==> config.mk <==
export PLATFORM = ihp-sg13g2
export DESIGN_NAME = uart_rx_ctrl
export DESIGN_NICKNAME = d
export VERILOG_FILES = /design/src/rtl/uart_pkg.sv /design/src/rtl/uart_sync_fifo.sv /design/src/rtl/uart_rx_ctrl.sv
export SDC_FILE = /design/constraint.sdc
export NUM_CORES = 1
export LEC_CHECK = 0
export ABC_AREA = 0
export BUFFER_PORTS_ARGS = -buffer_cell sg13g2_buf_1
export CAP_MARGIN = 10
export CORE_MARGIN = 20
export CORE_UTILIZATION = 60
export DETAILED_ROUTE_END_ITERATION = 12
export GPL_TIMING_DRIVEN = 0
export PLACE_DENSITY = 0.78
export SETUP_SLACK_MARGIN = 0.3
export SYNTH_ARGS = -nofsm -noshare
export SYNTH_HDL_FRONTEND = slang
export SYNTH_SLANG_ARGS = --single-unit
==> constraint.sdc <==
create_clock -name bclkx8 -period 1.5 [get_ports bclkx8]
set_input_delay 0.3 -clock bclkx8 [delete_from_list [all_inputs] [get_ports bclkx8]]
set_output_delay 0.3 -clock bclkx8 [all_outputs]
set_load 0.02 [all_outputs]
==> src/rtl/uart_pkg.sv <==
// Shared types and constants for the UART receive/transmit control path.
package uart_pkg;

    typedef enum logic [1:0] {
        RX_IDLE,
        RX_RECV,
        RX_CAPTURE
    } rx_ctrl_state_t;

    localparam int unsigned BITS_PER_FRAME = 10;
    localparam int unsigned OVERSAMPLE     = 8;

    // Bits needed to hold the values 0..n inclusive.
    function automatic int unsigned clog2_plus1(input int unsigned n);
        return $clog2(n + 1);
    endfunction

endpackage

==> src/rtl/uart_sync_fifo.sv <==
// Synchronous FIFO with registered head output, occupancy count and flush.
module uart_sync_fifo
    import uart_pkg::*;
#(
    parameter int unsigned WIDTH = 8,
    parameter int unsigned DEPTH = 8
) (
    input  logic                       bclkx8,
    input  logic                       rst_n,
    input  logic                       flush,
    input  logic                       push,
    input  logic                       pop,
    input  logic [WIDTH-1:0]           wdata,
    output logic [WIDTH-1:0]           rdata,
    output logic [$clog2(DEPTH+1)-1:0] level,
    output logic                       full,
    output logic                       empty
);

    localparam int unsigned AW = $clog2(DEPTH);
    localparam int unsigned LW = clog2_plus1(DEPTH);

    logic [WIDTH-1:0] mem [DEPTH];
    logic [AW-1:0]    wr_ptr;
    logic [AW-1:0]    rd_ptr;
    logic [AW-1:0]    rd_ptr_nx;
    logic             do_push;
    logic             do_pop;

    assign full      = (level == LW'(DEPTH));
    assign empty     = (level == '0);
    assign do_pop    = pop & ~empty;
    assign do_push   = push & (~full | do_pop);
    assign rd_ptr_nx = do_pop ? rd_ptr + 1'b1 : rd_ptr;

    // Storage array; a flush discards a same-cycle push.
    always_ff @(posedge bclkx8) begin
        if (do_push && !flush)
            mem[wr_ptr] <= wdata;
    end

    // Pointers, occupancy and the registered head entry.
    always_ff @(posedge bclkx8 or negedge rst_n) begin
        if (!rst_n) begin
            wr_ptr <= '0;
            rd_ptr <= '0;
            level  <= '0;
            rdata  <= '0;
        end else if (flush) begin
            wr_ptr <= '0;
            rd_ptr <= '0;
            level  <= '0;
            rdata  <= '0;
        end else begin
            if (do_push)
                wr_ptr <= wr_ptr + 1'b1;
            rd_ptr <= rd_ptr_nx;
            case ({do_push, do_pop})
                2'b10:   level <= level + 1'b1;
                2'b01:   level <= level - 1'b1;
                default: level <= level;
            endcase
            // Head slot is being written this cycle when the FIFO is empty,
            // or when the last entry is popped while a new one arrives.
            if (do_push && (wr_ptr == rd_ptr_nx))
                rdata <= wdata;
            else
                rdata <= mem[rd_ptr_nx];
        end
    end

endmodule

==> src/rtl/uart_rx_ctrl.sv <==
// Receive controller: captures completed bytes into a FIFO, host read port,
// level / character-timeout / overflow interrupts.
module uart_rx_ctrl
    import uart_pkg::*;
#(
    parameter int unsigned DEPTH       = 8,
    parameter int unsigned THRESH      = 4,
    parameter int unsigned TIMEOUT_CYC = 4 * BITS_PER_FRAME * OVERSAMPLE
) (
    input  logic                       bclkx8,
    input  logic                       rst_n,
    input  logic                       en,
    input  logic                       flush,
    input  logic                       rx_status,
    input  logic [7:0]                 rhr,
    output logic [7:0]                 rd_data,
    output logic                       rd_valid,
    input  logic                       rd_ready,
    output logic [$clog2(DEPTH+1)-1:0] level,
    output logic                       overflow,
    input  logic                       ovf_clr,
    output logic                       irq_level,
    output logic                       irq_timeout,
    output logic                       irq
);

    localparam int unsigned LW = clog2_plus1(DEPTH);
    localparam int unsigned TW = clog2_plus1(TIMEOUT_CYC);

    rx_ctrl_state_t state;
    rx_ctrl_state_t state_nx;
    logic           rx_status_q;
    logic           fall;
    logic           capture;
    logic           full;
    logic           empty;
    logic           pop;
    logic           push;
    logic           drop;
    logic [TW-1:0]  to_cnt;
    logic           overflow_d;
    logic           irq_level_d;
    logic           irq_timeout_d;

    assign fall     = rx_status_q & ~rx_status;
    assign capture  = (state == RX_CAPTURE);
    assign rd_valid = ~empty;
    assign pop      = ~empty & rd_ready;
    assign push     = capture & en & (~full | pop);
    assign drop     = capture & en & full & ~pop;

    uart_sync_fifo #(
        .WIDTH (8),
        .DEPTH (DEPTH)
    ) u_fifo (
        .bclkx8 (bclkx8),
        .rst_n  (rst_n),
        .flush  (flush),
        .push   (push),
        .pop    (pop),
        .wdata  (rhr),
        .rdata  (rd_data),
        .level  (level),
        .full   (full),
        .empty  (empty)
    );

    // Next-state logic following the receiver busy flag.
    always_comb begin
        state_nx = state;
        case (state)
            RX_IDLE:    if (rx_status) state_nx = RX_RECV;
            RX_RECV:    if (fall) state_nx = RX_CAPTURE;
            RX_CAPTURE: state_nx = rx_status ? RX_RECV : RX_IDLE;
            default:    state_nx = RX_IDLE;
        endcase
    end

    // State register and busy-flag delay for fall detection.
    always_ff @(posedge bclkx8 or negedge rst_n) begin
        if (!rst_n) begin
            state       <= RX_IDLE;
            rx_status_q <= 1'b0;
        end else begin
            state       <= state_nx;
            rx_status_q <= rx_status;
        end
    end

    // Saturating idle counter; only runs while data waits and no frame is in flight.
    always_ff @(posedge bclkx8 or negedge rst_n) begin
        if (!rst_n)
            to_cnt <= '0;
        else if (push || pop || flush || (level == '0))
            to_cnt <= '0;
        else if ((state == RX_IDLE) && (to_cnt != TW'(TIMEOUT_CYC)))
            to_cnt <= to_cnt + 1'b1;
    end

    // Interrupt sources computed from current state, registered below.
    always_comb begin
        overflow_d    = drop | (overflow & ~ovf_clr);
        irq_level_d   = (level >= LW'(THRESH));
        irq_timeout_d = (to_cnt == TW'(TIMEOUT_CYC)) & (level != '0);
    end

    // Registered sticky overflow and interrupt outputs.
    always_ff @(posedge bclkx8 or negedge rst_n) begin
        if (!rst_n) begin
            overflow    <= 1'b0;
            irq_level   <= 1'b0;
            irq_timeout <= 1'b0;
            irq         <= 1'b0;
        end else begin
            overflow    <= overflow_d;
            irq_level   <= irq_level_d;
            irq_timeout <= irq_timeout_d;
            irq         <= irq_level_d | irq_timeout_d | overflow_d;
        end
    end

endmodule

# [Yosys cells after proc, flatten, opt, wreduce, memory -nomap -nowiden]
# Memory sizes are Yosys's and may differ from the RTL's.
# Cells that the tools add are included.
[totals] register_bits=34 ram_bits=64 in_bits=15 out_inout_bits=17 word_cells=78 n_memories=1
[memory_table] memory="u_fifo.mem" words=8 word_bits=8 rd=1 rd_ports_with_merged_regs=0 wr=1 line_no="uart_sync_fifo.sv:23" text="logic [WIDTH-1:0] mem [DEPTH];"
[classes] n_addsub=5 order_cmp=1 n_eq_ne=10 n_mux=16 bitwise=20 n_reduce_logical=14
[ops] op="two-way mux 9 bit" count=2
[ops] op="two-way mux 8 bit" count=2
[ops] op="two-way mux 3 bit" count=4
[ops] op="bitwise AND 1 bit" count=10
[ops] op="adder 9 x 1 -> 9 bit (second input constant)" count=1
[ops] op="== test 9 bit (second input constant)" count=1
[ops] op="inequality test 9 bit (second input constant)" count=1
[ops] op="case mux 4 bit (2 select lines)" count=1
[ops] op="adder 3 x 1 -> 3 bit (second input constant)" count=2
[ops] op="case mux 2 bit (3 select lines)" count=1
[ops] op="inverter 1 bit" count=5
[ops] op="bitwise OR 1 bit" count=5
[ops] op="adder 4 x 1 -> 4 bit (second input constant)" count=1
[ops] op="== test 2 x 1 -> 1 bit (second input constant)" count=2
[ops] op="== test 2 bit (second input constant)" count=2
[ops] op="== test 4 bit (second input constant)" count=1
[ops] op=">= comparator 4 x 3 -> 1 bit (second input constant)" count=1
[ops] op="logical NOT 4 bit" count=1
[ops] op="two-way mux 2 bit" count=2
[ops] op="two-way mux 4 bit" count=1
[ops] op="inequality test 2 bit (second input constant)" count=2
[ops] op="nonzero test 2 bit" count=2
[ops] op="nonzero test 4 bit" count=1
[ops] op="subtractor 4 x 1 -> 4 bit (second input constant)" count=1
[ops] op="other kinds (8)" count=14

# [Longest topological paths before layout]
# Gate-level depths: netlist (run 1).
[logic_depth] word_depth=9 mapped_depth=10 depth_no_buf=7

# [By module]
# Synthesis (run 1) repeated with hierarchy kept, for this count alone.
[unflattened] cells_unflattened=459 hier_area_um2=8843.3
[modules_own_cells] mod="uart_sync_fifo" instances=1 cells_per_inst=383 area_each_um2=7444.4 seq_area_each_um2=4017.1
[modules_own_cells] mod="uart_rx_ctrl" instances=1 cells_per_inst=76 area_each_um2=1398.9 seq_area_each_um2=783.8

# [Least setup slack after synthesis (run 1)]
# OpenSTA, ideal clock, no wires.
[synth_path] kind="register to register" from="reg u_fifo.level[3]" to="reg u_fifo.rdata[0]" setup_ns=0.138 arrival_ns=1.325 required_ns=1.362 path_slack_ns=0.037 stages_incl_launch_ff=11 path_buffers=3 period_less_slack_ns=1.463 path_cell_list="dfrbpq_1 buf_4 nor4_2 inv_2 nand2_1 buf_8 or2_1 nand3_1 a21o_1 buf_4 a221oi_1"
[synth_between] elab_chain_len=9 word_cells_on_any_way=16 cone_classes="eq/ne: 2; mux: 3; bitwise: 8; reduce/logical: 2; memory: 1"
[synth_rtl] element="start, declared" line_no="uart_sync_fifo.sv:15" text="output logic [$clog2(DEPTH+1)-1:0] level,"
[synth_rtl] element="start signal, assigned" line_no="uart_sync_fifo.sv:59" text="2'b10: level <= level + 1'b1;"
[synth_rtl] element="start signal, assigned" line_no="uart_sync_fifo.sv:60" text="2'b01: level <= level - 1'b1;"
[synth_rtl] element="start signal, assigned" line_no="uart_sync_fifo.sv:61" text="default: level <= level;"
[synth_rtl] element="logical NOT 4 bit (*)" line_no="uart_sync_fifo.sv:31" text="assign empty = (level == '0);"
[synth_rtl] element="inverter 1 bit (*)"
[synth_rtl] element="net rd_valid" line_no="uart_rx_ctrl.sv:17" text="output logic rd_valid,"
[synth_rtl] element="parallel branches: the longest is 5 deep, another holds memory (8 x 8 bit)"
[synth_rtl] element="two-way mux 8 bit (*)" line_no="uart_sync_fifo.sv:65" text="if (do_push && (wr_ptr == rd_ptr_nx))"
[synth_rtl] element="two-way mux 8 bit (*)" line_no="uart_sync_fifo.sv:49" text="end else if (flush) begin"
[synth_rtl] element="end signal, assigned" line_no="uart_sync_fifo.sv:66" text="rdata <= wdata;"
[synth_rtl] element="end signal, assigned" line_no="uart_sync_fifo.sv:68" text="rdata <= mem[rd_ptr_nx];"
[synth_rtl] element="end, declared" line_no="uart_sync_fifo.sv:14" text="output logic [WIDTH-1:0] rdata,"
# Mark *: on every way through the listed nets, which the timed path passes.
# A chain may end at the register's enable or synchronous reset.

# [Worst setup path in the final report (run 1)]
[layout_path] from="reg u_fifo.rd_ptr[2]" to="reg u_fifo.rdata[7]"
[layout_between] elab_chain_len=6 word_cells_on_any_way=7 cone_classes="add/sub: 1; eq/ne: 1; mux: 3; reduce/logical: 1; memory: 1"
[layout_rtl] element="start, declared" line_no="uart_sync_fifo.sv:25" text="logic [AW-1:0] rd_ptr;"
[layout_rtl] element="start signal, assigned" line_no="uart_sync_fifo.sv:57" text="rd_ptr <= rd_ptr_nx;"
[layout_rtl] element="adder 3 x 1 -> 3 bit" line_no="uart_sync_fifo.sv:34" text="assign rd_ptr_nx = do_pop ? rd_ptr + 1'b1 : rd_ptr;"
[layout_rtl] element="two-way mux 3 bit (*)" line_no="uart_sync_fifo.sv:34"
[layout_rtl] element="parallel branches: the longest is 2 deep, another holds memory (8 x 8 bit)"
[layout_rtl] element="two-way mux 8 bit (*)" line_no="uart_sync_fifo.sv:65"
[layout_rtl] element="two-way mux 8 bit (*)" line_no="uart_sync_fifo.sv:49"
# Every way passes the cells marked *.

==> results.py, run 1 <==
metrics = {
    "die": {
        "fp.dieArea_mm2": 0.0261,
        "coreArea_mm2": 0.0142,
        "row_count": 31,
        "ioPinCount": 32,
        "die_height_um": 162,
        "dieWidth_um": 162,
        "initial_utilization_pct": 62.6,
        "n_tap_cell": 0,
    },
    "routing": {
        "detailroute.via_count": 3808,
        "drc": 0,
        "postRouteWirelength_mm": 17.5,
        "wl_per_cell_um": 28.6,
        "viasPerCell": 6.22,
        "violation_count_after_the_first_detailed_route_iteration": 215,
        "detail_route.first_pass.iterations": 4,
        "detail-route-antenna-nets": 0,
    },
    "synth": {
        "synth_cells": 430,
        "seq_area_frac_synth_pct": 54.1,
        "synth.yosys.warnings": 1,
        "seq_cells_post_synth": 98,
        "netlist-cell-type-count": 35,
        "syn_area_mm2": 0.00887,
        "post_synth.cell_area_avg_um2": 20.6,
    },
    "grt": {
        "grtUsageTotal_pct": 9.17,
        "antenna_found_initial": 0,
        "vias_in_the_first_global_route": 3897,
        "wire_length_of_the_first_global_routing_pass_mm": 26.8,
        "grt_max_degree": 17,
        "grt_overflow": 0,
    },
    "worst_setup_path": {
        "cp-end-kind": "flip-flop",
        "cp_data_required_time_ps": 1690,
        "cp.arrival_ps": 1730,
        "cp-start-kind": "flip-flop",
        "path_max_fanout": 8,
        "timing.setup.critical_path_class": "flip-flop to flip-flop",
    },
    "clocking": {
        "cts_tree": "done",
        "ctsHoldBuffers": 0,
        "cts-buffers-inserted": 17,
        "ctsHtreeMaxLevel": 4,
        "clockBufferDepth": 2,
        "clock-root-buffer": "buf_4",
        "cts_num_sinks": 98,
        "worst_skew_pair.late_latency_ps": 340,
        "clk_transition_reported_paths_ps": 40,
    },
    "sta": {
        "tightest_slew_ps": 235,
        "clock-skew-final_ps": 5.73,
        "hold_violations": 0,
        "finalWorstSetupSlack_ps": -40.4,
        "report.final.setup_viol": 6,
        "rsz_0062_raised_after_global_routing": "yes",
        "final.period_utilization_pct": 103,
        "fin_tns_setup_ps": -139,
        "report.final.slew_viol_count": 0,
        "finalWorstPathRequiredPeriod_ps": 1540,
        "worst_slew_margin_rel_pct": 90.6,
        "hold_slack_ps": 59.6,
        "fmaxAchievable_mhz": 649,
        "drv_fanout": 1,
    },
    "placement": {
        "dp.cells": 546,
        "detailed_place_hpwl_mm": 11.7,
        "port_buffers": 22,
        "placement.cell_area_mm2": 0.00981,
        "finalWeightedCongestion": 0.485,
    },
    "flow_run": {
        "cap_violations": 0,
    },
    "layout": {
        "drive_above_1_share_pct": 15.5,
        "insertedDiodeCount": 0,
        "post-route-cell-area_mm2": 0.0109,
        "finalNonFillerCells": 612,
        "multi_input_combinational_cell_area_mm2": 0.00375,
        "sequential_cell_area_mm2": 0.00481,
        "fillCellCount": 568,
        "nNetsFinal": 615,
        "area_delta_synth_final_pct": 23.4,
    },
    "power": {
        "power_per_cell_area_mw_per_mm2": 655,
        "irDropWorstVdd_mv": 8.41,
        "total_leakage_power_nw": 275,
    },
    "worst_hold_path": {
        "worst_hold_path_type": "primary input to flip-flop",
    },
    "status": {
        "violations": "max-fanout violations, negative setup slack",
        "run_status": "finished with violations",
    },
}
-- per-stage QoR --
| stage | utilization [%] | setup slack, ps | total power (W) |
|---|---|---|---|
| global placement | 67.6 | -272 | 0.00506 |
| detailed placement | 69.2 | -614 | 0.00515 |
| floorplan | - | 107 | 0.00477 |
| CTS | 75.8 | -11.4 | 0.00696 |
| global route | 77.2 | -155 | 0.00740 |
| finish | 77.2 | -40.4 | 0.00716 |
-- metal layers --
metal   part of all wire (%)  vias to the layer above  track usage (%)  wire [µm]
Metal1                     -                     1916                -          -
Metal2                    54                     1755             24.3       9440
Metal3                    40                      137             13.1       7040
Metal4                   5.8                        0            0.786       1010
Metal5                     0                        -                0          0
-- synth_stat cells (all sizes together) --
master / count / area, µm²
dfrbpq: 98 / 4800
nand4: 2 / 21.8
nor3: 9 / 81.6
nor2: 33 / 243
xor2: 7 / 102
mux4: 7 / 267
nand3: 7 / 63.5
tiehi: 1 / 7.26
or4: 1 / 14.5
and4: 4 / 58.1
or3: 1 / 12.7
nand2: 21 / 152
a221oi: 25 / 363
mux2: 72 / 1310
buf: 41 / 365
nand3b: 2 / 25.4
and2: 2 / 18.1
nor4: 5 / 65.3
or2: 8 / 72.6
a21oi: 23 / 220
o21ai: 10 / 90.7
and3: 3 / 38.1
a21o: 3 / 38.1
nand2b: 6 / 54.4
xnor2: 10 / 145
a22oi: 10 / 108
nor2b: 8 / 72.6
inv: 11 / 63.5
-- where the power goes --
part           switching [W]  internal (W)
registers          0.0000618       0.00377
clock network       0.000682      0.000834
logic               0.000928      0.000889
total                0.00167       0.00549
-- layout by cell type, fill, tap and decap left out, types with 8 or more instances in the layout --
cell type / Yosys / routed
a21oi_1: 21 / 17
a221oi_1: 25 / 25
a22oi_1: 10 / 10
buf_1: 29 / 86
buf_2: 7 / 15
buf_8: 2 / 37
dfrbpq_1: 98 / 94
inv_1: 9 / 23
mux2_1: 72 / 72
nand2_1: 21 / 13
nand2_2: 0 / 8
nor2_1: 32 / 25
nor2_2: 1 / 8
o21ai_1: 10 / 10
or2_1: 8 / 8
tiehi: 1 / 64
xnor2_1: 10 / 10
-- cells by family after synthesis --
kind of cell	count (synthesis)	synth area share (%)
compound gates	71	9.24
xor+xnor	17	2.78
buf+inv	52	4.83
flops	98	54.1
mux	79	17.7
other cells	1	0.0818
simple gates	112	11.2
-- registers in the layout (all words and copies together), names as in the netlist --
| register | cells |
|---|---|
| rx_status_q | 1 |
| irq_level | 1 |
| u_fifo.rd_ptr | 3 |
| to_cnt | 9 |
| u_fifo.level | 4 |
| overflow | 1 |
| u_fifo.rdata | 8 |
| state | 2 |
| irq | 1 |
| irq_timeout | 1 |
| u_fifo.wr_ptr | 3 |
| u_fifo.mem | 64 |
-- layout make-up --
type | count | area share (%)
inverter | 11 | 0.580
timing repair buffer | 88 | 7.64
sequential | 98 | 43.9
buffer | 41 | 5.04
clock inverter | 14 | 0.696
multi-input combinational | 279 | 34.3
tie | 64 | 4.24
clock buffer | 17 | 3.58
-- critical path, stage by stage (launching register included) --
cell and delay [ps]:
dfrbpq_1 180, buf_1 170, xnor2_1 240, nor3_1 100, a22oi_1 110, nand3_1 150
a21o_1 160, buf_8 100, a221oi_1 170
-- worst paths after layout --
check / start / cells past startpoint / end / slack, ps
setup / recovery: u_fifo.rd_ptr[2]$_DFF_PN0_ / 8 / u_fifo.rdata[7]$_DFF_PN0_ / -40
hold / removal: rx_status / 1 / rx_status_q$_DFF_PN0_ / 60
setup reg to reg: u_fifo.rd_ptr[2]$_DFF_PN0_ / 8 / u_fifo.rdata[7]$_DFF_PN0_ / -40
hold reg to reg: rx_status_q$_DFF_PN0_ / 2 / state[1]$_DFFE_PN0P_ / 290
max in group asynchronous: rst_n / 3 / u_fifo.rdata[2]$_DFF_PN0_ / 770
min in group asynchronous: rst_n / 2 / u_fifo.rdata[6]$_DFF_PN0_ / 390
-- repair_timing --
action                                 CTS  global route
resized for setup                       60            16
pin swaps                               10            17
setup buffers                           20            15
endpoints found under the hold margin    0             0
setup endpoints to repair               88            90
(Power assumes the default switching activity.)
==> run 2: changes to the inputs <==
Settings changed: RECOVER_POWER set to 50.
==> results.py, run 2 (same netlist as run 1, synthesis figures left out) <==
metrics = {
    "worst_setup_path": {
        "path_max_fanout": 8,
        "cp-end-kind": "flip-flop",
        "timing.critical_path.slowest_stage_cell": "xnor2_1",
        "cp_data_required_time_ps": 1690,
        "cp.arrival_ps": 1740,
        "timing.setup.critical_path_class": "flip-flop to flip-flop",
        "path_cells": "buf_1 -> xnor2_1 -> nor3_1 -> a22oi_1 -> nand3_1 -> a21o_1 -> buf_8 -> a221oi_1",
        "cp-start-kind": "flip-flop",
        "timing.critical_path.buf_inv": 2,
        "critical_path.max_stage_delay_ps": 240,
        "top_family_by_delay_on_critical_path": "compound AO/OA/AOI/OAI gates",
    },
    "sta": {
        "clock-skew-final_ps": 5.71,
        "drv_fanout": 1,
        "finalWorstPathRequiredPeriod_ps": 1550,
        "tightest_slew_ps": 239,
        "report.final.slew_viol_count": 0,
        "final.period_utilization_pct": 103,
        "hold_violations": 0,
        "worst_slew_margin_rel_pct": 90.5,
        "report.final.setup_viol": 6,
        "fin_tns_setup_ps": -129,
        "rsz_0062_raised_after_global_routing": "yes",
        "finalWorstSetupSlack_ps": -49.3,
        "fmaxAchievable_mhz": 645,
    },
    "power": {
        "pwr-share-seq_pct": 53.5,
        "irDropWorstVdd_mv": 8.35,
        "fraction_of_power_spent_switching_nets_pct": 23.3,
        "power_per_cell_area_mw_per_mm2": 655,
        "combinationalPowerShare_pct": 25.4,
        "power_frac_clock_pct": 21.1,
        "total_leakage_power_nw": 275,
        "net-switching-power_w": 0.00167,
        "cellInternalPower_w": 0.00549,
    },
    "clocking": {
        "cts-buffers-inserted": 17,
        "cts_num_sinks": 98,
        "ctsHoldBuffers": 0,
        "cts_tree": "done",
        "worst_skew_pair.late_latency_ps": 340,
        "clk_transition_reported_paths_ps": 40,
        "clock-root-buffer": "buf_4",
        "ctsHtreeMaxLevel": 4,
        "clockBufferDepth": 2,
    },
    "grt": {
        "grt_overflow": 0,
        "grtUsageTotal_pct": 9.17,
        "wire_length_of_the_first_global_routing_pass_mm": 26.8,
        "antenna_found_initial": 0,
        "vias_in_the_first_global_route": 3897,
        "grt_max_degree": 17,
    },
    "layout": {
        "multi_input_combinational_cell_area_mm2": 0.00375,
        "largest_register_ffs": 64,
        "post-route-cell-area_mm2": 0.0109,
        "finish.utilization_pct": 77.2,
        "most_flop_heavy_register": "u_fifo.mem",
        "sequential_cell_area_mm2": 0.00481,
        "nNetsFinal": 615,
        "final_common_cell": "dfrbpq_1",
        "fillCellCount": 569,
        "layout.cells.most_common_list": "dfrbpq_1 (95), buf_1 (86), mux2_1 (72)",
        "drive_above_1_share_pct": 15.4,
        "insertedDiodeCount": 0,
        "area_delta_synth_final_pct": 23.3,
        "top_regs": "u_fifo.mem x64, to_cnt x9, u_fifo.rdata x8",
    },
    "die": {
        "ioPinCount": 32,
        "fp.dieArea_mm2": 0.0261,
        "initial_utilization_pct": 62.6,
        "n_tap_cell": 0,
        "die_height_um": 162,
        "coreArea_mm2": 0.0142,
        "dieWidth_um": 162,
        "row_count": 31,
    },
    "routing": {
        "violation_count_after_the_first_detailed_route_iteration": 237,
        "viasPerCell": 6.20,
        "detail-route-antenna-nets": 0,
        "postRouteWirelength_mm": 17.5,
        "detail_route.first_pass.iterations": 4,
        "wl_per_cell_um": 28.5,
        "drc": 0,
        "detailroute.via_count": 3796,
    },
    "status": {
        "run_status": "finished with violations",
        "violations": "max-fanout violations, negative setup slack",
    },
    "worst_hold_path": {
        "worst_hold_path_type": "primary input to flip-flop",
    },
    "placement": {
        "finalWeightedCongestion": 0.485,
        "port_buffers": 22,
        "placement.cell_area_mm2": 0.00981,
        "detailed_place_hpwl_mm": 11.7,
    },
    "flow_run": {
        "cap_violations": 0,
    },
}
run 2: cell count changes in the layout (fill, tap and decap cells not counted):
cell,before,now
dfrbpq_1,94,95
dfrbpq_2,4,3
run 2: layout make-up:
cell class / instances / area share [%]
Sequential cell: 98 / 43.9
Clock buffer: 17 / 3.58
Tie cell: 64 / 4.25
Multi-Input combinational cell: 279 / 34.3
Inverter: 11 / 0.580
Clock inverter: 14 / 0.697
Timing Repair Buffer: 88 / 7.65
Buffer: 41 / 5.04
run 2: power by group through the flow:
stage          clock [W]  sequential, W  combinational, W
3_5_place_dp           0        0.00387           0.00128
2_1_floorplan          0        0.00391          0.000861
4_1_cts          0.00153        0.00383           0.00160
5_1_grt          0.00164        0.00383           0.00193
6_report         0.00151        0.00383           0.00182
3_3_place_gp           0        0.00386           0.00120
run 2: final timing paths:
check | startpoint | end | slack [ps] | cells past startpoint
max | u_fifo.rd_ptr[2]$_DFF_PN0_ | u_fifo.rdata[7]$_DFF_PN0_ | -50 | 8
min | rx_status | rx_status_q$_DFF_PN0_ | 60 | 1
max reg2reg | u_fifo.rd_ptr[2]$_DFF_PN0_ | u_fifo.rdata[7]$_DFF_PN0_ | -50 | 8
min reg2reg | rx_status_q$_DFF_PN0_ | state[1]$_DFFE_PN0P_ | 290 | 2
max in group asynchronous | rst_n | u_fifo.rdata[2]$_DFF_PN0_ | 770 | 3
min in group asynchronous | rst_n | u_fifo.rdata[6]$_DFF_PN0_ | 390 | 2
run 2: worst reg2reg max path, stage by stage (launching register included):
cell,delay (ps)
dfrbpq_1,180
buf_1,170
xnor2_1,240
nor3_1,100
a22oi_1,110
nand3_1,160
a21o_1,160
buf_8,100
a221oi_1,180
run 2: routing by layer:
metal | vias up | wire length, µm | global-route usage [%]
Metal1 | 1916 | - | -
Metal4 | 5 | 1250 | 0.786
Metal3 | 147 | 6990 | 13.1
Metal5 | - | 32 | 0
Metal2 | 1728 | 9190 | 24.3
run 2: repair_timing:
action | in CTS | in global routing
setup buffers | 20 | 15
pin swaps | 10 | 17
setup endpoints to repair | 88 | 90
gates resized for setup | 60 | 16
run 2: metrics by stage:
step                instances  total power [W]  setup slack [ps]  hold slack, ps
finish                    612          0.00716             -49.3            60.5
CTS                       597          0.00696             -11.4            49.8
detailed placement        546          0.00515              -614             270
global placement          515          0.00506              -272             264
floorplan                 493          0.00477               107             253
global route              612          0.00740              -155            33.8
==> run 3: changes to the inputs <==
Settings changed: ABC_AREA 0 to 1.
==> results.py, run 3 <==
metrics = {
    "status": {
        "run_status": "finished with violations",
        "violations": "max-fanout violations, negative setup slack",
    },
    "layout": {
        "nNetsFinal": 826,
        "area_delta_synth_final_pct": 38.8,
        "fillCellCount": 446,
        "largest_register_ffs": 64,
        "layout.cells.most_common_list": "nand2_1 (115), buf_1 (94), dfrbpq_1 (93)",
        "insertedDiodeCount": 0,
        "post-route-cell-area_mm2": 0.0120,
        "drive_above_1_share_pct": 23.3,
        "final_common_cell": "nand2_1",
        "top_regs": "u_fifo.mem x64, to_cnt x9, u_fifo.rdata x8",
        "finalNonFillerCells": 823,
        "most_flop_heavy_register": "u_fifo.mem",
    },
    "sta": {
        "fin_tns_setup_ps": -7560,
        "finalWorstSetupSlack_ps": -374,
        "final.period_utilization_pct": 125,
        "worst_slew_margin_rel_pct": 88.8,
        "rsz_0062_raised_after_global_routing": "yes",
        "hold_violations": 0,
        "finalWorstPathRequiredPeriod_ps": 1870,
        "hold_slack_ps": 78.0,
        "report.final.setup_viol": 79,
        "report.final.slew_viol_count": 0,
        "clock-skew-final_ps": 10.2,
        "drv_fanout": 1,
        "fmaxAchievable_mhz": 534,
        "tightest_slew_ps": 282,
    },
    "placement": {
        "detailed_place_hpwl_mm": 12.7,
        "finalWeightedCongestion": 0.497,
        "dp.cells": 686,
        "placement.cell_area_mm2": 0.00956,
        "port_buffers": 30,
    },
    "worst_setup_path": {
        "timing.critical_path.slowest_stage_cell": "dfrbpq_2",
        "timing.rr.start": "u_fifo.level[2]$_DFFE_PN0P_",
        "timing.critical_path.buf_inv": 18,
        "endpoint": "irq$_DFF_PN0_",
        "cp-startpoint": "u_fifo.level[2]$_DFFE_PN0P_",
        "slack_of_the_worst_reg_to_reg_path_ps": -370,
        "timing.setup.critical_path_class": "flip-flop to flip-flop",
        "critical_path.max_stage_delay_ps": 200,
        "crit_top_cell": "buf_2",
        "path_cells": "nor2_2 -> buf_1 -> buf_1 -> buf_1 -> buf_2 -> buf_2 -> buf_2 -> buf_2 -> buf_2 -> buf_2 -> buf_2 -> buf_1 -> buf_2 -> buf_2 -> buf_1 -> buf_1 -> buf_1 -> buf_2 -> buf_1 -> nand3b_1",
        "cp-start-kind": "flip-flop",
        "cp-end-kind": "flip-flop",
        "rr_endpoint": "irq$_DFF_PN0_",
        "cp.arrival_ps": 2070,
        "top_family_by_delay_on_critical_path": "buffers and inverters",
        "path_max_fanout": 3,
        "timing.reg2reg.worst_path_depth": 20,
        "cp_num_cells": 20,
        "cp_data_required_time_ps": 1700,
    },
    "die": {
        "initial_utilization_pct": 61.7,
        "coreArea_mm2": 0.0140,
        "row_count": 31,
        "n_tap_cell": 0,
        "dieWidth_um": 160,
        "fp.dieArea_mm2": 0.0256,
        "ioPinCount": 32,
        "die_height_um": 160,
    },
    "power": {
        "power_per_cell_area_mw_per_mm2": 640,
        "total_leakage_power_nw": 229,
        "pwr-share-seq_pct": 51.2,
        "cellInternalPower_w": 0.00566,
        "finalPower_w": 0.00768,
        "fraction_of_power_spent_switching_nets_pct": 26.4,
        "combinationalPowerShare_pct": 28.8,
        "net-switching-power_w": 0.00202,
        "power_frac_clock_pct": 20.1,
        "irDropWorstVdd_mv": 14.0,
    },
    "grt": {
        "antenna_found_initial": 0,
        "grtUsageTotal_pct": 11.0,
        "grt_max_degree": 17,
        "vias_in_the_first_global_route": 4603,
        "grt_overflow": 0,
        "wire_length_of_the_first_global_routing_pass_mm": 31.8,
    },
    "synth": {
        "post_synth.cell_area_avg_um2": 15.2,
        "synth.yosys.warnings": 1,
        "yosys-top-cells-area": "dfrbpq_1 (56%), nand2_1 (12%), o21ai_1 (8.2%)",
        "seq_area_frac_synth_pct": 55.5,
        "synth_top_cell_area_share_pct": 55.5,
        "yosysMostFrequentCell": "nand2_1",
        "synth_common_cells": "nand2_1 (148), dfrbpq_1 (98), o21ai_1 (78), nand3_1 (55), inv_1 (45)",
        "post-synth-top-area-cell": "dfrbpq_1",
        "netlist-cell-type-count": 26,
        "flip_flop_cell_with_the_highest_count_after_synthesis": "dfrbpq_1",
        "synth_cells": 568,
        "seq_cells_post_synth": 98,
        "syn_area_mm2": 0.00865,
    },
    "worst_hold_path": {
        "worst_hold_path_type": "primary input to flip-flop",
    },
    "routing": {
        "detail_route.first_pass.iterations": 4,
        "detailroute.via_count": 5130,
        "postRouteWirelength_mm": 23.1,
        "wl_per_cell_um": 28.0,
        "viasPerCell": 6.23,
        "violation_count_after_the_first_detailed_route_iteration": 428,
        "drc": 0,
        "detail-route-antenna-nets": 0,
    },
    "clocking": {
        "clk_transition_reported_paths_ps": 40,
        "cts-buffers-inserted": 17,
        "ctsHtreeMaxLevel": 4,
        "worst_skew_pair.late_latency_ps": 340,
        "clockBufferDepth": 2,
        "cts_tree": "done",
        "cts_num_sinks": 98,
        "clock-root-buffer": "buf_4",
    },
    "flow_run": {
        "cap_violations": 0,
    },
}
==> run 3: cell type report <==
type / instances / area [µm²] / share of cell area, %
plain buffers: 24 / 354 / 2.95
clock buffers: 17 / 392 / 3.27
clock inverters: 14 / 76.2 / 0.635
inverters: 46 / 285 / 2.37
multi-input cells: 399 / 3610 / 30.1
flip-flops and latches: 98 / 4810 / 40.1
tie cells: 64 / 464 / 3.87
repair buffers: 161 / 2000 / 16.7
==> run 3: how the worst min path moves through the flow <==
stage,startpoint,endpoint,cells past startpoint
after floorplan,rx_status_q$_DFF_PN0_,state[1]$_DFFE_PN0P_,2
after global placement,rx_status_q$_DFF_PN0_,state[1]$_DFFE_PN0P_,2
after detailed placement,rx_status_q$_DFF_PN0_,state[1]$_DFFE_PN0P_,2
after CTS,rx_status,rx_status_q$_DFF_PN0_,1
after global routing,rx_status,rx_status_q$_DFF_PN0_,1
final,rx_status,rx_status_q$_DFF_PN0_,1
==> run 3: per-stage QoR <==
step,util [%],setup WS (ps)
2_1_floorplan,-,115
3_3_place_gp,67.0,-189
3_5_place_dp,68.2,-600
4_1_cts,81.5,-11.7
5_1_grt,85.7,-432
6_report,85.7,-374
==> run 3: repair_timing <==
action | 4_1_cts | 5_1_grt
hold buffers | 0 | 0
endpoints found under the setup margin | 87 | 92
gates resized for setup | 134 | 69
hold endpoints to repair | 0 | 0
setup buffers | 86 | 20
pin swaps | 28 | 17
==> run 3: metal layers <==
layer   global-route usage [%]  wire length (µm)  vias up
Metal4                   0.935              2560       10
Metal1                       -                 -     2369
Metal2                    29.7             11800     2400
Metal5                       0                72        -
Metal3                    15.1              8630      351
==> run 3: cells by family after synthesis <==
group,count (synthesis),share of synthesized area (%)
AO/OA/AOI/OAI,90,9.46
XOR/XNOR,4,0.672
buffers and inverters,70,5.37
flip-flops,98,55.5
other,1,0.0839
AND/OR/NAND/NOR,305,28.9
==> run 3: power by group through the flow <==
stage / combinational, W / sequential (W) / clock, W
after floorplan: 0.000761 / 0.00403 / 0
after global placement: 0.00117 / 0.00396 / 0
after detailed placement: 0.00126 / 0.00396 / 0
after CTS: 0.00186 / 0.00391 / 0.00152
after global routing: 0.00234 / 0.00394 / 0.00165
final: 0.00221 / 0.00393 / 0.00154
